===== src/rtl/instruction_decode_stage.sv =====
// RV32I decode stage: register file, immediate/control decode, load-use hazard detection, ID/EX pipeline register.
// Latency: one cycle from an accepted instruction to ID/EX; register reads are combinational.
// Backpressure: in_ready drops on load-use stall or a full ID/EX held by !ex_ready; flush overrides everything.
// Optional feature: define DECODE_BYPASS_EN to forward same-cycle writeback data into the operand reads.
module instruction_decode_stage #(
  parameter int XLEN     = 32,
  parameter int NUM_REGS = 32
) (
  input  logic            clk,
  input  logic            reset,
  input  logic            in_valid,
  output logic            in_ready,
  input  logic [31:0]     in_instr,
  input  logic [XLEN-1:0] in_pc,
  input  logic            flush,
  input  logic            wb_en,
  input  logic [4:0]      wb_addr,
  input  logic [XLEN-1:0] wb_data,
  input  logic            ex_ready,
  output logic            ex_valid,
  output logic [XLEN-1:0] ex_pc,
  output logic [XLEN-1:0] ex_rs1_data,
  output logic [XLEN-1:0] ex_rs2_data,
  output logic [XLEN-1:0] ex_imm,
  output logic [4:0]      ex_rd,
  output logic [4:0]      ex_rs1,
  output logic [4:0]      ex_rs2,
  output logic [2:0]      ex_funct3,
  output logic            ex_alt,
  output logic [7:0]      ex_ctrl,
  output logic            stall
);

  localparam int RAW = $clog2(NUM_REGS);

  localparam logic [6:0] OP_LUI    = 7'b0110111;
  localparam logic [6:0] OP_AUIPC  = 7'b0010111;
  localparam logic [6:0] OP_JAL    = 7'b1101111;
  localparam logic [6:0] OP_JALR   = 7'b1100111;
  localparam logic [6:0] OP_BRANCH = 7'b1100011;
  localparam logic [6:0] OP_LOAD   = 7'b0000011;
  localparam logic [6:0] OP_STORE  = 7'b0100011;
  localparam logic [6:0] OP_IMM    = 7'b0010011;
  localparam logic [6:0] OP_OP     = 7'b0110011;
  localparam logic [6:0] OP_CUST0  = 7'b0001011;

  // ex_ctrl bit positions, MSB first
  localparam int C_REG_WRITE = 7;
  localparam int C_MEM_READ  = 6;
  localparam int C_MEM_WRITE = 5;
  localparam int C_BRANCH    = 4;
  localparam int C_JUMP      = 3;
  localparam int C_ALU_IMM   = 2;
  localparam int C_PC_REL    = 1;
  localparam int C_SWITCH    = 0;

  logic [6:0]  opcode;
  logic [4:0]  rd;
  logic [4:0]  rs1;
  logic [4:0]  rs2;
  assign opcode = in_instr[6:0];
  assign rd     = in_instr[11:7];
  assign rs1    = in_instr[19:15];
  assign rs2    = in_instr[24:20];

  logic [XLEN-1:0] rf [NUM_REGS];
  logic            rs1_in_range;
  logic            rs2_in_range;
  logic            wb_in_range;
  assign rs1_in_range = ({27'd0, rs1} < 32'(NUM_REGS));
  assign rs2_in_range = ({27'd0, rs2} < 32'(NUM_REGS));
  assign wb_in_range  = ({27'd0, wb_addr} < 32'(NUM_REGS));

  // Register file: async clear; x0 and out-of-range indices are never written
  always_ff @(posedge clk or posedge reset) begin
    if (reset) begin
      for (int i = 0; i < NUM_REGS; i++) rf[i] <= '0;
    end else if (wb_en && (wb_addr != 5'd0) && wb_in_range) begin
      rf[wb_addr[RAW-1:0]] <= wb_data;
    end
  end

  logic [XLEN-1:0] rs1_data;
  logic [XLEN-1:0] rs2_data;

  // Combinational operand read; x0 and out-of-range indices read as zero
  always_comb begin
    rs1_data = '0;
    rs2_data = '0;
    if ((rs1 != 5'd0) && rs1_in_range) begin
      rs1_data = rf[rs1[RAW-1:0]];
`ifdef DECODE_BYPASS_EN
      if (wb_en && (wb_addr == rs1)) rs1_data = wb_data;
`endif
    end
    if ((rs2 != 5'd0) && rs2_in_range) begin
      rs2_data = rf[rs2[RAW-1:0]];
`ifdef DECODE_BYPASS_EN
      if (wb_en && (wb_addr == rs2)) rs2_data = wb_data;
`endif
    end
  end

  logic [7:0]         dec_ctrl;
  logic signed [31:0] imm32;
  logic [XLEN-1:0]    dec_imm;
  logic               uses_rs1;
  logic               uses_rs2;

  // Opcode decode: control bundle, immediate format and which sources are really read
  always_comb begin
    dec_ctrl = '0;
    imm32    = '0;
    uses_rs1 = 1'b1;
    uses_rs2 = 1'b0;
    case (opcode)
      OP_LUI: begin
        dec_ctrl[C_REG_WRITE] = 1'b1;
        dec_ctrl[C_ALU_IMM]   = 1'b1;
        imm32    = {in_instr[31:12], 12'b0};
        uses_rs1 = 1'b0;
      end
      OP_AUIPC: begin
        dec_ctrl[C_REG_WRITE] = 1'b1;
        dec_ctrl[C_ALU_IMM]   = 1'b1;
        dec_ctrl[C_PC_REL]    = 1'b1;
        imm32    = {in_instr[31:12], 12'b0};
        uses_rs1 = 1'b0;
      end
      OP_JAL: begin
        dec_ctrl[C_REG_WRITE] = 1'b1;
        dec_ctrl[C_JUMP]      = 1'b1;
        dec_ctrl[C_PC_REL]    = 1'b1;
        imm32    = {{11{in_instr[31]}}, in_instr[31], in_instr[19:12], in_instr[20], in_instr[30:21], 1'b0};
        uses_rs1 = 1'b0;
      end
      OP_JALR: begin
        dec_ctrl[C_REG_WRITE] = 1'b1;
        dec_ctrl[C_JUMP]      = 1'b1;
        dec_ctrl[C_ALU_IMM]   = 1'b1;
        imm32 = {{20{in_instr[31]}}, in_instr[31:20]};
      end
      OP_BRANCH: begin
        dec_ctrl[C_BRANCH] = 1'b1;
        dec_ctrl[C_PC_REL] = 1'b1;
        imm32    = {{19{in_instr[31]}}, in_instr[31], in_instr[7], in_instr[30:25], in_instr[11:8], 1'b0};
        uses_rs2 = 1'b1;
      end
      OP_LOAD: begin
        dec_ctrl[C_REG_WRITE] = 1'b1;
        dec_ctrl[C_MEM_READ]  = 1'b1;
        dec_ctrl[C_ALU_IMM]   = 1'b1;
        imm32 = {{20{in_instr[31]}}, in_instr[31:20]};
      end
      OP_STORE: begin
        dec_ctrl[C_MEM_WRITE] = 1'b1;
        dec_ctrl[C_ALU_IMM]   = 1'b1;
        imm32    = {{20{in_instr[31]}}, in_instr[31:25], in_instr[11:7]};
        uses_rs2 = 1'b1;
      end
      OP_IMM: begin
        dec_ctrl[C_REG_WRITE] = 1'b1;
        dec_ctrl[C_ALU_IMM]   = 1'b1;
        imm32 = {{20{in_instr[31]}}, in_instr[31:20]};
      end
      OP_OP: begin
        dec_ctrl[C_REG_WRITE] = 1'b1;
        uses_rs2 = 1'b1;
      end
      OP_CUST0: begin
        dec_ctrl[C_SWITCH] = 1'b1;
        imm32 = {{20{in_instr[31]}}, in_instr[31:20]};
      end
      default: begin
        dec_ctrl = '0;
      end
    endcase
  end

  // Size cast of a signed value sign-extends to XLEN
  assign dec_imm = XLEN'(imm32);

  assign stall = in_valid && ex_valid && ex_ctrl[C_MEM_READ] && (ex_rd != 5'd0) &&
                 ((uses_rs1 && (rs1 == ex_rd)) || (uses_rs2 && (rs2 == ex_rd)));

  assign in_ready = !stall && (!ex_valid || ex_ready);

  // ID/EX register: flush kills, accepted instruction loads, drained slot becomes a bubble, else hold
  always_ff @(posedge clk or posedge reset) begin
    if (reset) begin
      ex_valid    <= 1'b0;
      ex_ctrl     <= '0;
      ex_pc       <= '0;
      ex_rs1_data <= '0;
      ex_rs2_data <= '0;
      ex_imm      <= '0;
      ex_rd       <= '0;
      ex_rs1      <= '0;
      ex_rs2      <= '0;
      ex_funct3   <= '0;
      ex_alt      <= 1'b0;
    end else if (flush) begin
      ex_valid <= 1'b0;
      ex_ctrl  <= '0;
    end else if (in_valid && in_ready) begin
      ex_valid    <= 1'b1;
      ex_ctrl     <= dec_ctrl;
      ex_pc       <= in_pc;
      ex_rs1_data <= rs1_data;
      ex_rs2_data <= rs2_data;
      ex_imm      <= dec_imm;
      ex_rd       <= rd;
      ex_rs1      <= rs1;
      ex_rs2      <= rs2;
      ex_funct3   <= in_instr[14:12];
      ex_alt      <= in_instr[30];
    end else if (ex_ready) begin
      ex_valid <= 1'b0;
      ex_ctrl  <= '0;
    end
  end

endmodule


===== config.mk =====
export PLATFORM = ihp-sg13g2
export DESIGN_NAME = instruction_decode_stage
export DESIGN_NICKNAME = d
export VERILOG_FILES = /design/src/rtl/instruction_decode_stage.sv
export SDC_FILE = /design/constraint.sdc
export NUM_CORES = 2
export LEC_CHECK = 0
export BUFFER_PORTS_ARGS = -buffer_cell sg13g2_buf_2
export CAP_MARGIN = 30
export CORE_MARGIN = 20
export CORE_UTILIZATION = 30
export CTS_BUF_LIST = sg13g2_buf_16
export CTS_CLUSTER_SIZE = 5
export DETAILED_ROUTE_END_ITERATION = 12
export SETUP_SLACK_MARGIN = 0.05
export SLEW_MARGIN = 30
export SYNTH_ARGS = -nofsm -noshare
export SYNTH_HDL_FRONTEND = slang
export SYNTH_SLANG_ARGS = --single-unit

===== constraint.sdc =====
create_clock -name clk -period 29.6 [get_ports clk]
set_input_delay 2.96 -clock clk [delete_from_list [all_inputs] [get_ports clk]]
set_output_delay 2.96 -clock clk [all_outputs]
set_load 0.01 [all_outputs]

===== ihp-sg13g2_excerpts/config.mk =====
# From ihp-sg13g2/config.mk (excerpt)
# A value set with ?= is a default, which the design's own settings replace.
export DONT_USE_CELLS += \
sg13g2_lgcp_1 \
sg13g2_sighold \
sg13g2_slgcp_1 \
sg13g2_dfrbp_2
export IO_PLACER_V ?= Metal2
export IO_PLACER_H ?= Metal3
export MIN_ROUTING_LAYER    ?= Metal2
export MAX_ROUTING_LAYER    ?= Metal5

===== ihp-sg13g2_excerpts/tech.lef =====
# From ihp-sg13g2/lef/sg13g2_tech.lef (excerpt)
LAYER Metal2
  TYPE ROUTING ;
  DIRECTION VERTICAL ;
  PITCH 0.48 ;
  WIDTH 0.20 ;
END Metal2
LAYER Metal3
  TYPE ROUTING ;
  DIRECTION HORIZONTAL ;
  PITCH 0.42 ;
  WIDTH 0.20 ;
END Metal3
LAYER Metal4
  TYPE ROUTING ;
  DIRECTION VERTICAL ;
  PITCH 0.48 ;
  WIDTH 0.20 ;
END Metal4
LAYER Metal5
  TYPE ROUTING ;
  DIRECTION HORIZONTAL ;
  PITCH 0.42 ;
  WIDTH 0.20 ;
END Metal5
# From ihp-sg13g2/lef/sg13g2_stdcell.lef (excerpt)
SITE CoreSite
  CLASS CORE ;
  SIZE 0.48 BY 3.78 ;
END CoreSite

===== ihp-sg13g2_excerpts/setRC.tcl =====
# From ihp-sg13g2/setRC.tcl (excerpt)
# Resistance in kohm and capacitance in pF, per um of wire. Final timing uses extracted values instead.
set_layer_rc -layer Metal2 -resistance 2.53519E-03 -capacitance 1.69121E-04
set_layer_rc -layer Metal3 -resistance 1.54329E-03 -capacitance 1.82832E-04
set_layer_rc -layer Metal4 -resistance 6.31424E-04 -capacitance 1.66454E-04
set_layer_rc -layer Metal5 -resistance 6.84051E-04 -capacitance 8.57431E-05
set_wire_rc -signal -resistance 2.07259E-03 -capacitance 1.73072E-04
set_wire_rc -clock -resistance 2.48603E-03 -capacitance 1.44812E-04

===== ihp-sg13g2_excerpts/cells.lib =====
/* Parts of the Liberty data used for synthesis and timing (excerpt, values as in the source).
   Cells: for some kinds of gate, the type with the most total area after synthesis. It also covers
   part of the worst setup path after synthesis. Some of that path's arcs have their delay table,
   with only the index points near the path's slews and loads. Of an arc's conditions, only those
   that set its delay on the path are kept. Other cells, attributes and tables are omitted. */
/* ihp-sg13g2/lib/sg13g2_stdcell_typ_1p20V_25C.lib */
library (sg13g2_stdcell_typ_1p20V_25C) {
  delay_model : table_lookup;
  capacitive_load_unit (1,pf);
  leakage_power_unit : "1pW";
  time_unit : "1ns";
  voltage_unit : "1V";
  nom_temperature : 25;
  nom_voltage : 1.2;
  operating_conditions (sg13g2_stdcell_typ_1p20V_25C) {
    process : 1;
    temperature : 25;
    voltage : 1.2;
  }
  lu_table_template (TIMING_DELAY_7x7ds1) {
    variable_1 : input_net_transition;
    variable_2 : total_output_net_capacitance;
  }
  cell (sg13g2_a22oi_1) {
    area : 10.8486;
    cell_leakage_power : 138.865;
    pin (Y) {
      direction : "output";
      function : "!((A1*A2)+(B1*B2))";
    }
    pin (A1) {
      direction : "input";
      capacitance : 0.00310361;
    }
    pin (A2) {
      direction : "input";
      capacitance : 0.00309569;
    }
    pin (B1) {
      direction : "input";
      capacitance : 0.00303787;
    }
    pin (B2) {
      direction : "input";
      capacitance : 0.00301539;
    }
  }
  cell (sg13g2_buf_4) {
    area : 14.5152;
    cell_leakage_power : 337.354;
    pin (X) {
      direction : "output";
      function : "A";
    }
    pin (A) {
      direction : "input";
      capacitance : 0.00370215;
    }
  }
  cell (sg13g2_buf_8) {
    area : 23.5872;
    pin (X) {
      direction : "output";
      function : "A";
      timing () {
        related_pin : "A";
        timing_sense : positive_unate;
        timing_type : combinational;
        cell_rise (TIMING_DELAY_7x7ds1) {
          index_1 ("0.0186, 0.0966");
          index_2 ("0.001, 0.1872");
          values ( \
            "0.0558704, 0.128711", \
            "0.0936785, 0.167695" \
          );
        }
      }
    }
    pin (A) {
      direction : "input";
      capacitance : 0.00856578;
    }
  }
  cell (sg13g2_dfrbpq_1) {
    area : 48.9888;
    cell_leakage_power : 510.516;
    pin (Q) {
      direction : "output";
      function : "IQ";
    }
    pin (CLK) {
      direction : "input";
      capacitance : 0.00276968;
    }
    pin (D) {
      direction : "input";
      capacitance : 0.00141962;
    }
    pin (RESET_B) {
      direction : "input";
      capacitance : 0.00508666;
    }
    ff (IQ,IQN) {
      clear : "RESET_B'";
      clocked_on : "CLK";
      next_state : "D";
    }
  }
  cell (sg13g2_mux2_1) {
    area : 18.144;
    cell_leakage_power : 246.339;
    pin (X) {
      direction : "output";
      function : "(!S*A0)+(S*A1)";
    }
    pin (A0) {
      direction : "input";
      capacitance : 0.00278055;
    }
    pin (A1) {
      direction : "input";
      capacitance : 0.00288461;
    }
    pin (S) {
      direction : "input";
      capacitance : 0.00505031;
    }
  }
  cell (sg13g2_nand4_1) {
    area : 10.8864;
    pin (Y) {
      direction : "output";
      function : "!(A*B*C*D)";
      timing () {
        related_pin : "D";
        timing_sense : negative_unate;
        timing_type : combinational;
        cell_fall (TIMING_DELAY_7x7ds1) {
          index_1 ("0.0186, 0.0966");
          index_2 ("0.001, 0.0234, 0.039");
          values ( \
            "0.0829563, 0.26089, 0.383439", \
            "0.108794, 0.289985, 0.412895" \
          );
        }
      }
    }
    pin (A) {
      direction : "input";
      capacitance : 0.00287103;
    }
    pin (B) {
      direction : "input";
      capacitance : 0.00301034;
    }
    pin (C) {
      direction : "input";
      capacitance : 0.00302907;
    }
    pin (D) {
      direction : "input";
      capacitance : 0.00299934;
    }
  }
  cell (sg13g2_nor2b_1) {
    area : 9.072;
    pin (Y) {
      direction : "output";
      function : "!(A+!B_N)";
      timing () {
        related_pin : "A";
        timing_sense : negative_unate;
        timing_type : combinational;
        cell_fall (TIMING_DELAY_7x7ds1) {
          index_1 ("0.0186, 0.0966");
          index_2 ("0.001, 0.0234");
          values ( \
            "0.0218649, 0.0737125", \
            "0.0430792, 0.119788" \
          );
        }
      }
    }
    pin (A) {
      direction : "input";
      capacitance : 0.00292348;
    }
    pin (B_N) {
      direction : "input";
      capacitance : 0.00226593;
    }
  }
  cell (sg13g2_o21ai_1) {
    area : 9.072;
    pin (Y) {
      direction : "output";
      function : "!((A1+A2)*B1)";
      timing () {
        related_pin : "B1";
        timing_sense : negative_unate;
        timing_type : combinational;
        when : "(!A1 * A2)";
        cell_rise (TIMING_DELAY_7x7ds1) {
          index_1 ("0.0186, 0.0966");
          index_2 ("0.001, 0.0234");
          values ( \
            "0.0262113, 0.103863", \
            "0.049992, 0.147256" \
          );
        }
      }
    }
    pin (A1) {
      direction : "input";
      capacitance : 0.00337155;
    }
    pin (A2) {
      direction : "input";
      capacitance : 0.0033406;
    }
    pin (B1) {
      direction : "input";
      capacitance : 0.00320963;
    }
  }
}

Word-level counts from Yosys, hierarchy flattened. Index checks and enable logic that the tools add are counted. Widths: inputs -> output; s select.

Register bits after elaboration: 1180. Input port bits: 107. Output and inout port bits: 158. Word-level logic and storage cells: 119.

Magnitude comparators: 4. Equal/unequal tests: 12. Multiplexer cells: 28. Bitwise logic cells: 4. Reductions and logical operators: 28.

Operators with widths (count): $bwmux 1024 (1); $bmux 32 s5 (2); $mux 32 (7); $demux 32 s5 (1); $pmux 32 s5 (1); $mux 8 (3); $eq 7x6->1 const B (3); $eq 7x7->1 const B (3); $reduce_bool 5->1 (4); $ge 6x6->1 const B (3); $not 5->6 (3); $eq 7x5->1 const B (2); $mux 1 (13); $eq 5x5->1 (2); $logic_and 1x1->1 (10); $reduce_or 3->1 (3); $eq 7x2->1 const B (1); $eq 7x4->1 const B (1); $reduce_or 7->1 (1); $lt 6x1->1 const B (1); $reduce_or 6->1 (1); $reduce_or 2->1 (2); $reduce_or 4->1 (1); $reduce_bool 3->1 (1); 4 further kinds (6).

Depth between registers and ports, before layout.
Depth in word-level cells: 11. Depth in mapped cells: 11. Gate-level depth less buffers: 6.

Worst setup path before layout. Ideal clock, no wire load.

Kind: input-to-output. From: input port in_instr[21]. To: output port in_ready. Arrival: 3.788 ns. Required time: 26.640 ns. Setup slack: 22.852 ns. Cell stages on the path: 9. Path buffers: 4. Cell sequence: buf_2 xor2_1 nor4_2 nand4_1 o21ai_1 buf_4 buf_8 buf_8 nor2b_1.

Cells in the longest elaborated chain, start to end: 6.

RTL lines: start, declared (RTL line 13) `input logic [31:0] in_instr,`; $eq 5x5->1 (RTL line 184) `((uses_rs1 && (rs1 == ex_rd)) || (uses_rs2 && (rs2 == ex_rd)));`; $logic_and 1x1->1 (RTL line 184); $logic_or 1x1->1 (RTL line 184); $logic_and 1x1->1 (RTL line 183) `assign stall = in_valid && ex_valid && ex_ctrl[C_MEM_READ] && (ex_rd != 5'd0) &&`; $logic_not 1->1 (RTL line 186) `assign in_ready = !stall && (!ex_valid || ex_ready);`; $logic_and 1x1->1 (RTL line 186); end, declared (RTL line 12) `output logic in_ready,`.

Every way passes these cells.

Final worst setup path.
From: input port in_instr[4]. To: output port stall.

Cells in the longest elaborated chain, start to end: 6. Elaborated cells on any way between the ends: 14. Classes of those cells: eq/ne (6); mux (2); reduce/logical (6).

RTL lines: $eq 7x7->1, or another cell as far along (RTL line 116) `case (opcode)`; $reduce_or 3->1 (no source line); $mux 1 (RTL line 116); $logic_and 1x1->1 (RTL line 184); $logic_or 1x1->1 * (RTL line 184); $logic_and 1x1->1 * (RTL line 183); end, declared (RTL line 31) `output logic stall`.

Mark *: on every way between the ends. The rest lies on a longest branch, timed or not.

The excerpt's cells in the synthesized netlist.
Cells by type: dfrbpq_1 (count 1148, area 56239.1 sq um); mux2_1 (count 1285, area 23315.0 sq um); buf_4 (count 125, area 1814.4 sq um); a22oi_1 (count 117, area 1269.3 sq um); o21ai_1 (count 99, area 898.1 sq um); buf_8 (count 34, area 802.0 sq um); nor2b_1 (count 33, area 299.4 sq um); nand4_1 (count 5, area 54.4 sq um); other types (27) (count 1303, area 25757.2 sq um); all cells (count 4149, area 110449.0 sq um).

Cell delays on the worst setup path before layout. Ideal clock, no wire load.

Kind: input-to-output. Input arrival: 2.9600 ns.

Arc by arc: buf_2 (timing arc A -> X, transitions fall -> fall, slew at the input 0.0000 ns, output load 0.0163 pF, cell delay 0.0729 ns, arrival at the output 3.0329 ns); xor2_1 (timing arc A -> X, transitions fall -> fall, slew at the input 0.0374 ns, output load 0.0088 pF, cell delay 0.1160 ns, arrival at the output 3.1489 ns); nor4_2 (timing arc B -> Y, transitions fall -> rise, slew at the input 0.0730 ns, output load 0.0031 pF, cell delay 0.1369 ns, arrival at the output 3.2858 ns); nand4_1 (timing arc D -> Y, transitions rise -> fall, slew at the input 0.0932 ns, output load 0.0031 pF, cell delay 0.1248 ns, arrival at the output 3.4106 ns); o21ai_1 (timing arc B1 -> Y, transitions fall -> rise, slew at the input 0.0814 ns, output load 0.0039 pF, cell delay 0.0573 ns, arrival at the output 3.4679 ns); buf_4 (timing arc A -> X, transitions rise -> rise, slew at the input 0.0803 ns, output load 0.0195 pF, cell delay 0.1191 ns, arrival at the output 3.5870 ns); buf_8 (timing arc A -> X, transitions rise -> rise, slew at the input 0.0390 ns, output load 0.0353 pF, cell delay 0.0792 ns, arrival at the output 3.6663 ns); buf_8 (timing arc A -> X, transitions rise -> rise, slew at the input 0.0318 ns, output load 0.0327 pF, cell delay 0.0747 ns, arrival at the output 3.7410 ns); nor2b_1 (timing arc A -> Y, transitions rise -> fall, slew at the input 0.0302 ns, output load 0.0100 pF, cell delay 0.0474 ns, arrival at the output 3.7883 ns).

Arrival: 3.7883 ns. Required time: 26.6400 ns. Setup slack: 22.8517 ns.

==> run metrics <==
failing checks=max-fanout violations; Reg clk slew, reported paths=around 0.02 ns; Int Power=approximately 4.5 mW; Die ar.=between 0.4 and 0.5 sq mm; mean cell area of the mapped netlist=around 27 sq um; post-DP HPWL=207600 um; Max Cap Viol=0; GRT Residual Overflow=0; largest cells by area after synthesis=dfrbpq_1 51%, mux2_1 21%, mux4_1 16%; DR DRC count=0; Final ANT Viol Nets=0; Setup-failing EPs final=0; largest net degree at the start of global routing=17; Clock Latency Late Sink=between 0.4 and 0.5 ns; TritonRoute pass-1 iters=5; Yosys warning count=1; wire length per cell=56.81 um; multiplexer share of the synthesized area=0.3722; cell area after synthesis=between 0.1 and 0.15 sq mm; largest family of logic cells by synthesized area=multiplexers; Yosys top cell area share=0.5092; crit end category=output port; nets=a little over 5000; Max Clock Freq=143.6 MHz; cells after synthesis=around 4100; Flop pwr share=0.478; CP Launch Type=input port; Slew Limit Headroom=0.4923; 1st-iter DRT viols=between 2000 and 2500; pre-CTS WS=around 23 ns; CP Data Required Time=26.64 ns; ant diodes=0; Non-Filler Instances=4989; starting density of the core=0.3031; Worst Slack Setup Final=22.64 ns; initial antenna violation count=5; clk_skew=between 0.03 and 0.04 ns; max-fanout violation count=1; worst slew pin tran=roughly 1.3 ns; post-synthesis simple-gate area fraction=0.02801; Seq/Total Area, Yosys=0.5092; leakage power total=roughly 16000 nW; CTS tree=done; crit-path max FO=8; clock network power share=0.417; cts repair resizes=0; Tmin final=between 6 and 7 ns; Sw Share=0.1844; Placed Cells=roughly 4700; Sink Count=approximately 1100; combinational share of power=0.105; Slew Viols, Final=0; DR vias=roughly 40000; core area=about 0.36 sq mm; Final Wtd Congestion=a little under 0.5; RSZ-0062 raised after global routing=no; Post-CTS Setup Bufs=0; worst vdd rail ir drop=859.0 uV; final setup TNS=0 ns; drt via density=between 7 and 8; HP Class=register to register; Die X-Extent=about 650 um; Final Util=0.3502; tapcells inserted=0; layout cell share with drive strength beyond 1=0.1223; clk buf depth=4; Power Dens Cells=~43 mW/mm^2; hold buffer count at CTS=0; post-synthesis xor/xnor area fraction=0.001183; Tcrit/Tclk final=0.2352; port bufs=264; area leader, netlist=dfrbpq_1; CTS H-tree depth=6; vias in the first global route=roughly 42000; Root Buffer=buf_16; compound-cell area share of the yosys netlist=0.03326; Synthesized Nets=~4300; I/O pins=265; post-synthesis register bit count=between 1000 and 1500; first-pass GRT wire length=slightly below 400000 um; Die H=~650 um; post-synth cell types=35; cts bufs inserted=roughly 310; Sw Pwr=approximately 1.0 mW; status=finished with violations; Layout Area Growth over Synthesis=15.51%; Rows=approximately 160; Critical Path AT=4.00 ns; final WL=between 200000 and 300000 um; final-report hold violation count=0; CP Class=input port to output port; Overall Global Routing Usage=0.08459
placed cells by master (no fill, tap or decap), types with 27 or more instances in the layout:
| master | netlist | layout |
|---|---|---|
| mux2_1 | 1285 | 1285 |
| and2_1 | 27 | 27 |
| mux4_1 | 467 | 467 |
| inv_1 | 27 | 27 |
| buf_2 | 162 | 264 |
| dfrbpq_1 | 1148 | 1148 |
| a22oi_1 | 117 | 117 |
| nor2b_1 | 33 | 33 |
| o21ai_1 | 99 | 99 |
| buf_1 | 183 | 756 |
| a21o_1 | 36 | 36 |
| nand2_1 | 116 | 116 |
| nor2_1 | 57 | 57 |
| nand2b_1 | 39 | 39 |
| a221oi_1 | 56 | 56 |
| buf_16 | 14 | 337 |
worst max-delay path, stage by stage:
cell and delay, ns:
buf_2 0.08, buf_1 0.15, nor2b_2 0.14, a22oi_1 0.12, nor2_1 0.25, o21ai_1 0.13
and2_1 0.09, buf_2 0.08
worst paths after layout:
path | from | endpoint | slack [ns] | cells after the start
max in group asynchronous | reset | rf[626] | 24.44 | 11
min reg2reg | ex_ctrl[0] | ex_ctrl[0] | 0.29 | 2
max | in_instr[4] | stall | 22.64 | 8
min | ex_ctrl[0] | ex_ctrl[0] | 0.29 | 2
max reg2reg | ex_rd[1] | ex_rs2_data[3] | 27.00 | 10
min in group asynchronous | reset | rf[760] | 3.04 | 3
through the flow:
step / power [mW] / hold WS [ns] / instance area (sq um)
after floorplan: 3.207 / 0.2870 / 110500
after global placement: 3.215 / 0.2768 / 112300
after detailed placement: 3.227 / 0.2858 / 112300
after CTS: 5.501 / 0.2937 / 127600
after global routing: 5.640 / 0.3108 / 127600
final: 5.527 / 0.2929 / 127600
power by group through the flow:
stage          logic, mW  registers, mW  clock network (mW)
6_report           0.582           2.64                2.30
5_1_grt            0.623           2.66                2.35
4_1_cts            0.582           2.64                2.28
3_5_place_dp       0.577           2.65                   0
3_3_place_gp       0.572           2.64                   0
2_1_floorplan      0.440           2.77                   0
routing by layer:
layer	wire length, um	track usage
Metal2	135200	0.1875
Metal3	141600	0.1526
Metal4	6523	0.0008785
Metal5	176	0
final cells by class:
cell class / count / area (sq um)
Clock buffer: 337 / 15290
Fill cell: 21610 / 236800
Timing Repair Buffer: 1020 / 7882
Multi-Input combinational cell: 2455 / 48020
Clock inverter: 1 / 7.258
Sequential cell: 1148 / 56240
Inverter: 28 / 154.2
synth_stat cells:
master and number:
inv_1 27, buf_2 162, or4_1 1, and3_1 8, buf_8 34, inv_2 1, nor3_1 15, nor2_1 57
nor4_2 2, xor2_1 8, buf_4 125, nand3b_1 6, nor2b_1 33, and4_1 1, nor2b_2 1, xnor2_1 1
nand3_1 17, o21ai_1 99, a22oi_1 117, or2_1 10, nor4_1 18, a21oi_1 26, buf_16 14, mux4_1 467
dfrbpq_1 1148, nor2_2 3, and2_1 27, a21o_1 36, nand2_1 116, or3_1 1, buf_1 183, nand2b_1 39
nand4_1 5, a221oi_1 56, mux2_1 1285
sequential cells by signal, indices dropped and copies added (netlist names), 3 cells and up:
name,count
ex_rs1_data,32
ex_funct3,3
ex_rs2,5
ex_rs1,5
ex_pc,32
ex_rs2_data,32
rf,992
ex_rd,5
ex_imm,32
ex_ctrl,8
kinds of logic after synthesis:
group           Yosys count
compound gates          334
xor+xnor                  9
buf+inv                 546
flops                  1148
mux                    1752
simple gates            360
Power figures use the tool's default switching activity.
